==> src/rtl/hft_pkg.sv <==
// -----------------------------------------------------------------------------
// hft_pkg
// Shared constants and encodings for the trading-signal datapath.
//   RSI_W   : width of an RSI word
//   RSI_HI  : overbought threshold (RSI strictly above this raises out1)
//   RSI_LO  : oversold threshold (RSI strictly below this raises out2)
//   sig_e   : {out1,out2} signal encoding handed to order-decision logic
// -----------------------------------------------------------------------------
package hft_pkg;

  localparam int RSI_W  = 32;
  localparam int RSI_HI = 70;
  localparam int RSI_LO = 30;

  // {out1,out2}; 2'b11 is not produced by the threshold unit
  typedef enum logic [1:0] {
    SIG_HOLD = 2'b00,
    SIG_BUY  = 2'b01,
    SIG_SELL = 2'b10
  } sig_e;

  function automatic logic [1:0] pack_sig(input logic out1, input logic out2);
    return {out1, out2};
  endfunction

endpackage

==> src/rtl/rr_arbiter.sv <==
// -----------------------------------------------------------------------------
// rr_arbiter
// Combinational round-robin priority picker, reusable for any shared unit.
// Grants the first requester at or above ptr, wrapping from N-1 back to 0.
//   ptr       in  ID_W  highest-priority index this cycle
//   req       in  N     request vector
//   grant     out N     one-hot grant (all-zero when no request)
//   grant_idx out ID_W  index of the granted requester (0 when none)
//   any       out 1     a grant was issued
// -----------------------------------------------------------------------------
module rr_arbiter #(
  parameter int N    = 4,
  parameter int ID_W = (N > 1) ? $clog2(N) : 1
) (
  input  logic [ID_W-1:0] ptr,
  input  logic [N-1:0]    req,
  output logic [N-1:0]    grant,
  output logic [ID_W-1:0] grant_idx,
  output logic            any
);

  // First pass covers ptr..N-1; the second pass only matters when nothing
  // at or above ptr is requesting, giving the wrap to the low indices.
  always_comb begin
    grant     = '0;
    grant_idx = '0;
    any       = 1'b0;
    for (int i = 0; i < N; i++) begin
      if (!any && req[i] && (i >= int'(ptr))) begin
        any       = 1'b1;
        grant[i]  = 1'b1;
        grant_idx = ID_W'(i);
      end
    end
    for (int i = 0; i < N; i++) begin
      if (!any && req[i]) begin
        any       = 1'b1;
        grant[i]  = 1'b1;
        grant_idx = ID_W'(i);
      end
    end
  end

endmodule

==> src/rtl/rsi.sv <==
// -----------------------------------------------------------------------------
// rsi
// Combinational RSI threshold unit.
//   RSI  in  RSI_W  relative-strength value
//   out1 out  1     overbought (RSI > RSI_HI)
//   out2 out  1     oversold   (RSI < RSI_LO)
// -----------------------------------------------------------------------------
module rsi
  import hft_pkg::*;
(
  input  logic [RSI_W-1:0] RSI,
  output logic             out1,
  output logic             out2
);

  assign out1 = (RSI > RSI_W'(RSI_HI));
  assign out2 = (RSI < RSI_W'(RSI_LO));

endmodule

==> src/rtl/rsi_arbiter.sv <==
// -----------------------------------------------------------------------------
// rsi_arbiter
// Shares one combinational rsi threshold unit between N_CH symbol channels.
// A round-robin arbiter selects one channel per cycle; the thresholded result
// is registered with the channel id and a per-channel change flag, and offered
// downstream over a valid/ready handshake.
//   clk         in  1       clock, rising edge
//   rst_n       in  1       asynchronous active-low reset
//   req_valid   in  N_CH    channel i has a value pending
//   req_rsi     in  N_CH*W  channel i value at [i*W +: W]
//   req_ready   out N_CH    one-hot accept
//   res_valid   out 1       result register full
//   res_ready   in  1       downstream accepts result
//   res_id      out ID_W    channel of the result
//   res_rsi     out W       evaluated RSI value
//   res_out1    out 1       overbought flag
//   res_out2    out 1       oversold flag
//   res_changed out 1       {out1,out2} differs from channel's last result
// -----------------------------------------------------------------------------
module rsi_arbiter
  import hft_pkg::*;
#(
  parameter int N_CH = 4,
  parameter int W    = RSI_W,
  parameter int ID_W = $clog2(N_CH)
) (
  input  logic              clk,
  input  logic              rst_n,
  input  logic [N_CH-1:0]   req_valid,
  input  logic [N_CH*W-1:0] req_rsi,
  output logic [N_CH-1:0]   req_ready,
  output logic              res_valid,
  input  logic              res_ready,
  output logic [ID_W-1:0]   res_id,
  output logic [W-1:0]      res_rsi,
  output logic              res_out1,
  output logic              res_out2,
  output logic              res_changed
);

  logic [ID_W-1:0] rr_ptr;
  logic [1:0]      last_sig [N_CH];
  logic [N_CH-1:0] seen;

  logic            issue;
  logic [N_CH-1:0] arb_req;
  logic [N_CH-1:0] grant;
  logic [ID_W-1:0] grant_idx;
  logic            grant_any;
  logic [W-1:0]    rsi_in;
  logic            rsi_out1;
  logic            rsi_out2;
  logic [1:0]      cur_sig;
  logic            changed_next;
  logic [ID_W-1:0] ptr_next;

  // A new result may be loaded when the register is empty or being drained.
  assign issue   = !res_valid | res_ready;
  assign arb_req = issue ? req_valid : '0;

  rr_arbiter #(
    .N    (N_CH),
    .ID_W (ID_W)
  ) u_arb (
    .ptr       (rr_ptr),
    .req       (arb_req),
    .grant     (grant),
    .grant_idx (grant_idx),
    .any       (grant_any)
  );

  assign req_ready = grant;

  // Without a grant the unit's output is ignored, but the lowest valid
  // channel is still steered in so the input is never floating.
  always_comb begin
    rsi_in = '0;
    for (int i = N_CH - 1; i >= 0; i--) begin
      if (req_valid[i]) begin
        rsi_in = req_rsi[i*W +: W];
      end
    end
    for (int i = 0; i < N_CH; i++) begin
      if (grant[i]) begin
        rsi_in = req_rsi[i*W +: W];
      end
    end
  end

  rsi u_rsi (
    .RSI  (rsi_in),
    .out1 (rsi_out1),
    .out2 (rsi_out2)
  );

  assign cur_sig = pack_sig(rsi_out1, rsi_out2);

  // First result of a channel since reset always counts as a change.
  always_comb begin
    changed_next = 1'b0;
    for (int i = 0; i < N_CH; i++) begin
      if (grant[i]) begin
        changed_next = (cur_sig != last_sig[i]) | !seen[i];
      end
    end
  end

  assign ptr_next = (grant_idx == ID_W'(N_CH - 1)) ? '0 : grant_idx + ID_W'(1);

  always_ff @(posedge clk or negedge rst_n) begin
    if (!rst_n) begin
      res_valid   <= 1'b0;
      res_id      <= '0;
      res_rsi     <= '0;
      res_out1    <= 1'b0;
      res_out2    <= 1'b0;
      res_changed <= 1'b0;
      rr_ptr      <= '0;
      seen        <= '0;
      for (int i = 0; i < N_CH; i++) begin
        last_sig[i] <= 2'b00;
      end
    end else begin
      if (grant_any) begin
        res_valid   <= 1'b1;
        res_id      <= grant_idx;
        res_rsi     <= rsi_in;
        res_out1    <= rsi_out1;
        res_out2    <= rsi_out2;
        res_changed <= changed_next;
        rr_ptr      <= ptr_next;
        for (int i = 0; i < N_CH; i++) begin
          if (grant[i]) begin
            last_sig[i] <= cur_sig;
            seen[i]     <= 1'b1;
          end
        end
      end else if (res_ready) begin
        res_valid <= 1'b0;
      end
    end
  end

endmodule

==> config.mk <==
export PLATFORM = asap7
export DESIGN_NAME = rsi_arbiter
export DESIGN_NICKNAME = d
export VERILOG_FILES = /design/src/rtl/hft_pkg.sv /design/src/rtl/rr_arbiter.sv /design/src/rtl/rsi.sv /design/src/rtl/rsi_arbiter.sv
export SDC_FILE = /design/constraint.sdc
export NUM_CORES = 1
export LEC_CHECK = 0
export BUFFER_PORTS_ARGS = -buffer_cell BUFx3_ASAP7_75t_R
export CAP_MARGIN = 0
export CORE_UTILIZATION = 25
export CORNER = TC
export CTS_BUF_LIST = BUFx8_ASAP7_75t_R
export DETAILED_ROUTE_END_ITERATION = 7
export PLACE_DENSITY_LB_ADDON = 0.1
export SKIP_CTS_REPAIR_TIMING = 1
export SLEW_MARGIN = 20
export SYNTH_ARGS = -nofsm -noshare
export SYNTH_HDL_FRONTEND = slang
export SYNTH_SLANG_ARGS = --single-unit
==> constraint.sdc <==
# times in ps, capacitances in fF
create_clock -name clk -period 620 [get_ports clk]
set_input_delay 155 -clock clk [delete_from_list [all_inputs] [get_ports clk]]
set_output_delay 155 -clock clk [all_outputs]
set_load 0.5 [all_outputs]
* Word-level counts from Yosys, hierarchy flattened
Cells that the tools add are included.
** Operators by class
- $add $sub $neg :: 1
- Multipliers :: 0
- Div/mod/pow operators :: 0
- Magnitude comparators :: 5
- Eq/ne operators :: 5
- Shifts and indexed selects :: 0
- Mux-type cells :: 38
- Bitwise logic cells :: 5
- Reductions and logical operators :: 27
** Operators with widths (count)
- two-way mux 32 bit :: 8
- > comparator 32 x 7 -> 1 bit (second input constant) :: 1
- < comparator 32 x 5 -> 1 bit (second input constant) :: 1
- two-way mux 1 bit :: 22
- two-way mux 2 bit :: 7
- logical NOT 1 bit :: 12
- logical AND 1 bit :: 10
- != test 2 bit :: 4
- AND reduction 2 bit :: 4
- OR 1 bit :: 5
- >= comparator 1 x 2 -> 1 bit (first input constant) :: 2
- two-way mux 4 bit :: 1
- adder 2 x 1 -> 2 bit (second input constant) :: 1
- == test 2 bit (second input constant) :: 1
- >= comparator 2 bit (first input constant) :: 1
- nonzero test 2 bit :: 1
** Word-level totals
- Bits in registers :: 52
- Bits in latches :: 0
- Bits in writable memories :: 0
- ROM bits :: 0
- Input port bits :: 135
- Output and inout bits :: 42
- Word-level logic and storage cells :: 96
- Memories kept :: 0

* Longest topological paths before layout
Gate-level depths: netlist (run 1).
- Depth in word-level cells :: 36
- Depth in mapped cells :: 17
- Mapped depth without buffers :: 12

* Modules after synthesis
Synthesis (run 1) repeated with hierarchy kept, for this count alone.
** Second synthesis, totals
- Cell total of the unflattened synthesis :: 651
- Area total of the unflattened synthesis :: 77.464 um2
** By module, submodules not included
- rsi_arbiter :: instances 1, cells each 601, area each 72.273 um2, sequential area each 19.712 um2
- rr_arbiter :: instances 1, cells each 32, area each 3.310 um2, sequential area each 0.000 um2
- rsi :: instances 1, cells each 18, area each 1.881 um2, sequential area each 0.000 um2

* Worst setup path after synthesis (run 1)
Ideal clock, no wire load.
- Path kind :: input port to flip-flop
- From :: in req_valid[2]
- To :: reg res_changed
- Library setup time :: 8.4 ps
- Arrival :: 635.4 ps
- Required time :: 611.6 ps
- Slack :: -23.8 ps
- Cell stages on the path :: 15
- Buffers on the path :: 4
- Path through :: BUFx2 -> OA221x2 -> AO21x1 -> OA21x2 -> BUFx6f -> BUFx12f -> OA221x2 -> OR4x1 -> OR5x1 -> NOR3x1 -> AND3x1 -> BUFx3 -> XNOR2x2 -> OA31x2 -> OR4x2
** Between the ends
- Cells in the longest elaborated chain, start to end :: 27
- Elaborated cells between the ends (all ways) :: 46
- Classes of those cells :: 2 x order compare; 4 x eq/ne; 24 x mux; 4 x bitwise; 12 x reduce/logical
** RTL lines
- from (decl) :: RTL line rsi_arbiter.sv:29 : input logic [N_CH-1:0] req_valid,
- two-way mux 4 bit :: RTL line rsi_arbiter.sv:59 : assign arb_req = issue ? req_valid : '0;
- logical AND 1 bit (2 in series) :: RTL line rr_arbiter.sv:29 : if (!any && req[i] && (i >= int'(ptr))) begin
- two-way mux 1 bit :: RTL line rr_arbiter.sv:29
- logical NOT 1 bit :: RTL line rr_arbiter.sv:29
- logical AND 1 bit :: RTL line rr_arbiter.sv:29
- two-way mux 1 bit :: RTL line rr_arbiter.sv:29
- logical NOT 1 bit :: RTL line rr_arbiter.sv:36 : if (!any && req[i]) begin
- logical AND 1 bit :: RTL line rr_arbiter.sv:36
- [... 7 more ...]
- logical NOT 1 bit :: RTL line rr_arbiter.sv:36
- logical AND 1 bit :: RTL line rr_arbiter.sv:36
- two-way mux 1 bit :: RTL line rr_arbiter.sv:36
- two-way mux 32 bit :: RTL line rsi_arbiter.sv:84 : if (grant[i]) begin
- < comparator 32 x 5 -> 1 bit / > comparator 32 x 7 -> 1 bit (equally long branches) :: RTL line rsi.sv:17, rsi.sv:16
- != test 2 bit :: RTL line rsi_arbiter.sv:103 : changed_next = (cur_sig != last_sig[i]) | !seen[i];
- OR 1 bit :: RTL line rsi_arbiter.sv:103
- two-way mux 1 bit (4 in series) :: RTL line rsi_arbiter.sv:102 : if (grant[i]) begin
- to (signal assigned) :: RTL line rsi_arbiter.sv:130 : res_changed <= changed_next;
- to (decl) :: RTL line rsi_arbiter.sv:38 : output logic res_changed
Several ways; a longest one is shown, not always the timed one.
A chain may end at the register's enable or synchronous reset.

* Worst setup path in the final report (run 1)
Same ends and word-level chain as after synthesis.

==> results.yml, run 1 <==
pwr:
  p_per_area_mw_per_mm2: 4920
  clock_power_share_pct: 13.7
  leakage_nw: 82.2
  seq_power_share_pct: 24.9
  vdd_drop_max_uv: 1090
  power.net_switching_mw: 0.188
  swShare_pct: 37.8
  combPwrFrac_pct: 61.4
  internal_power_mw: 0.310
yosys:
  synth_comb_area_leader: "compound AO/OA/AOI/OAI gates"
  synthSimpleGateAreaFrac_pct: 16.8
  ys_types: 40
  ys_warn_count: 1
  syn-cell-area_sq_um: 74.9
  synth_seq_cells: 52
  synth_cells: 603
  synthFlopType: "DFFASRHQNx1"
  yosys.area_share.adder_pct: 0
  async_reset_ff_share_pct: 100
  ys_seq_area_share_pct: 26.3
  synth_compound_area_share_pct: 46.1
  synth_xor_area_share_pct: 0.857
  synth_area_per_cell_sq_um: 0.124
timing:
  finalMaxSlewViolations: 0
  setup-violations-final: 0
  finalSetupTns_ps: 0
  hold_viol_final: 0
  slew_headroom_pct: 43.1
  max_freq_ghz: 1.68
  clock_skew_ps: 3.86
  tightest_slew_ps: 182
  worst_slack_ps: 24.2
  fin_crit_sh_pct: 96.1
  rsz0062_at_grt: "false"
  fin_crit_ps: 596
drt:
  drc: 0
  routedLengthm2_mm: 1.16
  wl_per_cell_microns: 2.90
  viasPerCell: 7.58
  m3_length_mm: 1.34
  drt_iter0_drc: 197
  wirelength_mm: 2.88
  dr.pass1.iters: 4
  top_layer_used: "M5"
  vias: 7525
  dr_wl_m4_microns: 274
  antenna_left: 0
place:
  place_area_sq_um: 100
  place_congestion: 0.590
  dpl.hpwl_mm: 2.27
  post-place-ws_ps: -23.3
  port_buffers: 176
  dp.cells: 985
cells_and_area:
  n_fill_cell: 1501
  fin_area_sq_um: 101
  finalNonFillerCells: 993
  area_delta_synth_final_pct: 35.2
  utilization_pct: 34.6
  seqCellArea_sq_um: 19.7
  layout-drive-gt1-share_pct: 51.8
  nets: 1001
  multi_input_area_sq_um: 47.9
  n_antenna_cell: 0
critical_path:
  required_ps: 665
  max_stage_delay_ps: 64
  cp_cell_sequence: "BUFx3 -> BUFx3 -> INVx1 -> BUFx6f -> AO21x1 -> AO221x1 -> OA221x2 -> OR4x1 -> OR5x1 -> OR3x1 -> OR4x1 -> AO221x1 -> AO32x1 -> OR4x2"
  path_max_fanout: 16
  end_kind: "flop"
  cp.arrival_ps: 641
  worstSetupPathType: "in2reg"
  start_kind: "input pin"
  cp_slowest_cell: "OR5x1"
  path_delay_family: "simple AND/OR/NAND/NOR gates"
  cp.buffers_inverters: 4
worst_hold_path:
  hp-class: "reg2reg"
outcome:
  outcome: "finished, final reports clean"
global_routing:
  grt_overflow_total: 0
  grt_max_degree: 53
  grt_pass1_wl_mm: 4.15
  grt_pass1_vias: 6943
  gr-usage-all-layers_pct: 9.21
floorplan:
  dieArea_sq_um: 373
  die_y_microns: 19.3
  fp.dieW_microns: 19.3
  io_pins: 177
  placeableCoreArea_sq_um: 293
  rows: 63
  initial_core_util_pct: 25.6
cts:
  numClockSinks: 52
  clk_latency_ps: 52
  cts_max_path_buffers: 2
  h-tree-depth: 2
  cts_root_buf: "BUFx8"
  cts_tree: "done"
  numCtsBuffers: 5
  path_clk_slew_ps: 21
run:
  max_cap_violations: 0
==> worst register-to-register path, delay by kind of cell, from the launching register on <==
kind,cells,stage delay [ps]
DFF,1,97
buffers and inverters,1,28
AOI/OAI and AO/OA,7,267
and+or+nand+nor,4,187
==> cell usage after synthesis, types with 6 or more instances <==
cell	count	area share (%)
AO21x1	101	12
OA21x2	64	8.7
INVx1	57	3.3
DFFASRHQNx1	52	26
AND2x2	51	6.0
BUFx2	47	4.6
AO32x1	23	3.6
OR4x1	21	2.9
AO221x1	20	3.9
AO22x1	18	3.2
OR3x1	17	2.0
NAND2x1	13	1.5
OR2x2	13	1.5
OA221x2	10	3.1
AOI21x1	9	1.4
NOR2x1	9	1.1
OA211x2	9	1.4
OA22x2	8	1.6
OAI22x1	6	1.2
==> registers in the layout (all words and copies together), names as in the netlist <==
register     count
res_valid        1
res_id           2
last_sig         8
res_out2         1
res_out1         1
res_changed      1
res_rsi         32
rr_ptr           2
seen             4
==> metal layers <==
layer / vias to the layer above / GRT usage, %
M1: 2709 / -
M3: 578 / 18.2
M7: - / 0
M2: 4127 / 21.4
M5: 0 / 2.47
M6: 0 / 0
M4: 111 / 2.76
==> worst paths after layout <==
| path | from | to | slack [ps] | cells past startpoint |
|---|---|---|---|---|
| worst max-delay path | req_valid[2] | res_changed | 24 | 14 |
| worst min register to register | seen[3] | seen[3] | 56 | 1 |
| min in group asynchronous | rst_n | res_rsi[30] | 123 | 1 |
| worst min-delay path | seen[3] | seen[3] | 56 | 1 |
| max in group asynchronous | rst_n | res_changed | 451 | 1 |
| worst max register to register | res_valid | res_changed | 35 | 12 |
==> stage by stage <==
| stage | power (mW) | hold WS (ps) |
|---|---|---|
| 3_5_place_dp | 0.433 | 56.4 |
| 5_1_grt | 0.518 | 59.1 |
| 3_3_place_gp | 0.433 | 57.7 |
| 4_1_cts | 0.501 | 56.1 |
| 6_report | 0.498 | 56.1 |
| 2_1_floorplan | 0.316 | 53.4 |
==> cell families (layout without fill, tap and decap cells) <==
kind of cell,count (synthesis),in the layout
compound gates,293,293
other cells,1,52
simple gates,136,136
flops,52,52
buf+inv,117,330
xor+xnor,4,4
==> power by group through the flow <==
| stage | clock [mW] | combinational [mW] | sequential [mW] |
|---|---|---|---|
| after floorplan | 0 | 0.190 | 0.125 |
| after detailed placement | 0 | 0.306 | 0.127 |
| after global routing | 0.0729 | 0.320 | 0.125 |
| final | 0.0681 | 0.306 | 0.124 |
| after global placement | 0 | 0.306 | 0.127 |
| after CTS | 0.0696 | 0.307 | 0.124 |
==> layout by cell type, fill, tap and decap left out, drive strengths merged, types with 9 or more instances in the layout <==
cell type / instances
AO32: 23
OA21: 64
NOR2: 9
BUF: 267
OA211: 9
OR4: 22
OR3: 17
AO22: 18
OA221: 10
DFFASRHQN: 52
AOI21: 9
NAND2: 14
AND2: 51
AO21: 101
INV: 63
AO221: 20
TIEHI: 52
OR2: 13
==> final cells by class <==
type / count / area share [%]
multi-input cells: 433 / 47.3
repair buffers: 262 / 23.6
flip-flops and latches: 52 / 19.5
well taps: 126 / 3.63
inverters: 60 / 2.68
tie cells: 52 / 2.25
clock buffers: 5 / 0.864
clock inverters: 3 / 0.230
Power figures use the tool's default switching activity.
==> run 2, diff against run 1 <==
--- a/config.mk
+++ b/config.mk
@@ -12,5 +12,5 @@
 export CTS_BUF_LIST = BUFx8_ASAP7_75t_R
 export DETAILED_ROUTE_END_ITERATION = 7
-export PLACE_DENSITY_LB_ADDON = 0.1
+export PLACE_DENSITY_LB_ADDON = 0.25
 export SKIP_CTS_REPAIR_TIMING = 1
 export SLEW_MARGIN = 20
==> constraint.sdc (replaced) <==
# times in ps, capacitances in fF
create_clock -name clk -period 620 [get_ports clk]
set_input_delay 155 -clock clk [delete_from_list [all_inputs] [get_ports clk]]
set_output_delay 155 -clock clk [all_outputs]
set_load 5 [all_outputs]
==> run 2 against run 1 <==
Clock-buffer cell count stayed put. First-iteration DRC count fell by 9.6%. Highest routed layer unchanged. Cell area is 0.55% lower. Via count shrank 0.47%. Clock power about the same. Combinational power is 13% higher. Clock skew increased by 0.52 ps. Die area stayed put.
==> results.yml, run 2 (synthesis results as in run 1) <==
timing:
  fin_crit_ps: 600
  finalMaxSlewViolations: 0
  slew_headroom_pct: 34.3
  timing.hold.ws_ps: 57.2
  worst_slack_ps: 20.5
  tightest_slew_ps: 210
  fin_crit_sh_pct: 96.7
  hold_viol_final: 0
  clock_skew_ps: 4.38
  max_freq_ghz: 1.67
  finalSetupTns_ps: 0
  setup-violations-final: 0
  rsz0062_at_grt: "false"
floorplan:
  io_pins: 177
  die_y_microns: 19.3
  dieArea_sq_um: 373
  initial_core_util_pct: 25.6
  placeableCoreArea_sq_um: 293
  fp.dieW_microns: 19.3
  rows: 63
pwr:
  seq_power_share_pct: 23.1
  power.net_switching_mw: 0.227
  clock_power_share_pct: 12.7
  leakage_nw: 81.0
  vdd_drop_max_uv: 1330
  swShare_pct: 42.2
  p_per_area_mw_per_mm2: 5340
  internal_power_mw: 0.311
  combPwrFrac_pct: 64.2
drt:
  dr.pass1.iters: 4
  antenna_left: 0
  wirelength_mm: 2.76
  vias: 7490
  viasPerCell: 7.60
  drt_iter0_drc: 178
  wl_per_cell_microns: 2.80
  drc: 0
critical_path:
  cp_slowest_cell: "OR5x1"
  path_max_fanout: 11
  required_ps: 666
  worstSetupPathType: "in2reg"
  cp.arrival_ps: 645
  end_kind: "flop"
  start_kind: "input pin"
  cp_cell_sequence: "BUFx3 -> OA21x2 -> AO21x1 -> BUFx3 -> NOR2x1 -> OA221x2 -> OR4x1 -> OR5x1 -> OR3x1 -> OR4x1 -> AO221x1 -> AO32x1 -> OR4x2"
  r2r_setup_slack_ps: 50
  path_delay_family: "simple AND/OR/NAND/NOR gates"
  max_stage_delay_ps: 62
  cp.buffers_inverters: 2
cts:
  clk_latency_ps: 53
  cts_tree: "done"
  cts_root_buf: "BUFx8"
  h-tree-depth: 2
  numClockSinks: 52
  path_clk_slew_ps: 19
  numCtsBuffers: 5
  cts_max_path_buffers: 2
cells_and_area:
  nets: 994
  area_delta_synth_final_pct: 34.5
  largest_reg_flops: 32
  n_antenna_cell: 0
  largestRegisters: "res_rsi (32), last_sig (8), seen (4)"
  utilization_pct: 34.4
  largest-register: "res_rsi"
  layout_common_cells: "BUFx3, AO21x1, OA21x2"
  final_common_cell: "BUFx3"
  layout-drive-gt1-share_pct: 51.6
place:
  post-place-ws_ps: -27.5
  dpl.hpwl_mm: 2.17
  place_congestion: 0.570
  port_buffers: 176
outcome:
  outcome: "finished, final reports clean"
global_routing:
  use_m3_pct: 17.0
  grt_overflow_total: 0
  grt_pass1_wl_mm: 3.95
  grt_max_degree: 53
  m4_usage_pct: 2.45
  globalRoutem2Util_pct: 20.8
  grt_busiest_layer: "M2"
  grt_pass1_vias: 6605
  gr-usage-all-layers_pct: 8.76
worst_hold_path:
  hp-class: "reg2reg"
run:
  max_cap_violations: 0
-- run 2: worst register-to-register path, delay by kind of cell, from the launching register on --
family	cells	stage delay [ps]
buffers and inverters	1	32
DFF	1	85
and+or+nand+nor	6	269
AOI/OAI and AO/OA	5	179
-- run 2: final cells by class --
class | count | area (sq um)
fillers | 1497 | 192
multi-input cells | 433 | 48.0
repair buffers | 255 | 23.0
flip-flops and latches | 52 | 19.7
well taps | 126 | 3.67
inverters | 60 | 2.71
tie cells | 52 | 2.27
clock buffers | 5 | 0.875
clock inverters | 3 | 0.467
-- run 2: path summary, 6_finish.rpt --
check	start	end	cells after the start
min in group asynchronous	rst_n	res_rsi[14]	1
setup reg to reg	res_valid	res_changed	12
hold / removal	seen[2]	seen[2]	1
hold reg to reg	seen[2]	seen[2]	1
max in group asynchronous	rst_n	res_rsi[15]	1
setup / recovery	res_ready	res_changed	13
-- run 2: metal layers --
layer | vias to the layer above | routed length [microns]
M1 | 2695 | -
M2 | 4169 | 1100
M3 | 521 | 1270
M4 | 105 | 270
M5 | 0 | 114
M6 | 0 | 0
M7 | - | 0
-- run 2: stage by stage --
stage / power, mW / instances / cell area [sq um]
4_1_cts: 0.541 / 986 / 101
3_5_place_dp: 0.473 / 978 / 99.3
2_1_floorplan: 0.356 / 654 / 77.8
3_3_place_gp: 0.473 / 978 / 99.3
6_report: 0.538 / 986 / 101
5_1_grt: 0.557 / 986 / 101
-- run 2: power by group through the flow --
| stage | clock (mW) | sequential (mW) | combinational [mW] |
|---|---|---|---|
| after floorplan | 0 | 0.125 | 0.230 |
| after global placement | 0 | 0.127 | 0.346 |
| after detailed placement | 0 | 0.127 | 0.346 |
| after CTS | 0.0696 | 0.124 | 0.347 |
| after global routing | 0.0724 | 0.125 | 0.359 |
| final | 0.0682 | 0.124 | 0.345 |
==> run 3, diff against run 2 <==
Settings changed: CORE_UTILIZATION 25 to 49.
==> run 3 against run 2 <==
Flip-flop and latch count did not move. Total power rose by 0.16%. Worst hold slack improved by 1.5 ps. Clock-buffer cell count rose by 1. Sequential share of layout area rose by 0.22 points. First-iteration DRC count rose by 40%. Clock skew fell by 0.11 ps. Global-route usage rose by 4.8 points. Non-clock buffer count fell by 2. Final cell count fell by 3.9%. Fmax fell by 1.6%. Die area fell by 45%. Largest cell class unchanged. Largest power group unchanged.
==> results.yml, run 3 (synthesis results as in run 1) <==
critical_path:
  r2r.worst_path.cells: 12
  path_max_fanout: 34
  reg2reg_from: "res_valid"
  worstSetupPathType: "in2reg"
  end_kind: "flop"
  cp.arrival_ps: 654
  required_ps: 664
  r2r_setup_slack_ps: 36
  start_kind: "input pin"
  regToRegEndpoint: "res_changed"
place:
  place_congestion: 0.636
  port_buffers: 176
  dp.cells: 940
  dpl.hpwl_mm: 1.84
drt:
  drt_iter0_drc: 249
  antenna_left: 0
  drc: 0
  top_layer_used: "M5"
  vias: 7515
  wl_per_cell_microns: 2.50
  routedLengthm2_microns: 779
  wirelength_mm: 2.37
  dr.pass1.iters: 4
  m3_length_mm: 1.10
  viasPerCell: 7.93
  dr_wl_m4_microns: 370
floorplan:
  fp.dieW_microns: 14.4
  dieArea_sq_um: 206
  die_y_microns: 14.4
  initial_core_util_pct: 50.0
  placeableCoreArea_sq_um: 150
  rows: 45
  io_pins: 177
timing:
  clock_skew_ps: 4.27
  timing.hold.ws_ps: 58.7
  rsz0062_at_grt: "false"
  max_freq_ghz: 1.64
  fin_crit_ps: 609
  setup-violations-final: 0
  finalMaxSlewViolations: 0
  tightest_slew_ps: 181
  fin_crit_sh_pct: 98.3
  hold_viol_final: 0
  slew_headroom_pct: 43.6
cells_and_area:
  final_common_cell: "BUFx3"
  n_antenna_cell: 0
  largest-register: "res_rsi"
  largest_reg_flops: 32
  layout-drive-gt1-share_pct: 51.5
  nets: 992
  area_delta_synth_final_pct: 33.0
  largestRegisters: "res_rsi (32), last_sig (8), seen (4)"
  layout_common_cells: "BUFx3, AO21x1, OA21x2"
  finalNonFillerCells: 948
pwr:
  p_per_area_mw_per_mm2: 5410
  leakage_nw: 81.4
  power_mw: 0.539
  vdd_drop_max_uv: 1640
cts:
  cts_max_path_buffers: 2
  h-tree-depth: 2
  numClockSinks: 52
  cts_root_buf: "BUFx8"
  path_clk_slew_ps: 22
  numCtsBuffers: 5
  cts_tree: "done"
  clk_latency_ps: 52
worst_hold_path:
  worstHoldEndpoint: "res_id[0]"
  hp-class: "reg2reg"
  min_path_cells: 1
  hp-start: "res_id[0]"
global_routing:
  grt_overflow_total: 0
  gr-usage-all-layers_pct: 13.6
  grt_max_degree: 53
  grt_pass1_wl_mm: 3.60
  grt_pass1_vias: 7053
run:
  max_cap_violations: 0
outcome:
  outcome: "finished, final reports clean"
==> run 3: where the power goes <==
| group | total (mW) | internal [mW] | switching (mW) |
|---|---|---|---|
| Clock | 0.0703 | 0.0346 | 0.0357 |
| Combinational | 0.344 | 0.166 | 0.178 |
| Sequential | 0.125 | 0.116 | 0.00878 |
==> run 3: metal layers <==
metal	vias up	GRT usage, %
M7	-	0
M6	0	0
M5	0	4.30
M4	141	3.79
M3	799	26.9
M2	3883	31.1
M1	2692	-
==> run 3: through the flow <==
step / area (sq um) / setup slack, ps / setup TNS (ps) / utilization [%]
floorplan: 77.8 / 0.865 / 0 / -
global placement: 98.4 / -17.8 / -17.8 / 65.8
detailed placement: 98.4 / -21.0 / -21.0 / 65.8
CTS: 99.6 / 31.4 / 0 / 66.6
global route: 99.6 / 13.1 / 0 / 66.6
finish: 99.6 / 10.8 / 0 / 66.6
==> run 3: area by class of cell <==
cell class              count  area (sq um)
inverters                  60          2.71
clock inverters             2         0.175
clock buffers               6          1.05
well taps                  90          2.62
flip-flops and latches     52          19.7
tie cells                  52          2.27
repair buffers            253          23.1
multi-input cells         433          48.0
fillers                   797          50.0
==> run 3: how the worst max path moves through the flow <==
stage | start | to | slack, ps
floorplan | res_ready | res_changed | 0.9
global placement | req_valid[2] | res_changed | -18
detailed placement | res_ready | res_changed | -21
CTS | res_ready | res_changed | 31
global route | req_valid[2] | res_changed | 13
finish | req_valid[2] | res_changed | 11
==> run 3: worst max-delay path, cell delays in order <==
cell and delay [ps]:
BUFx3 16, BUFx6f 27, INVx1 20, BUFx6f 29
AO21x1 28, AO221x1 31, OA221x2 35, OR4x1 39
OR5x1 62, OR3x1 44, OR4x1 39, AO221x1 30
AO32x1 32, OR4x2 43
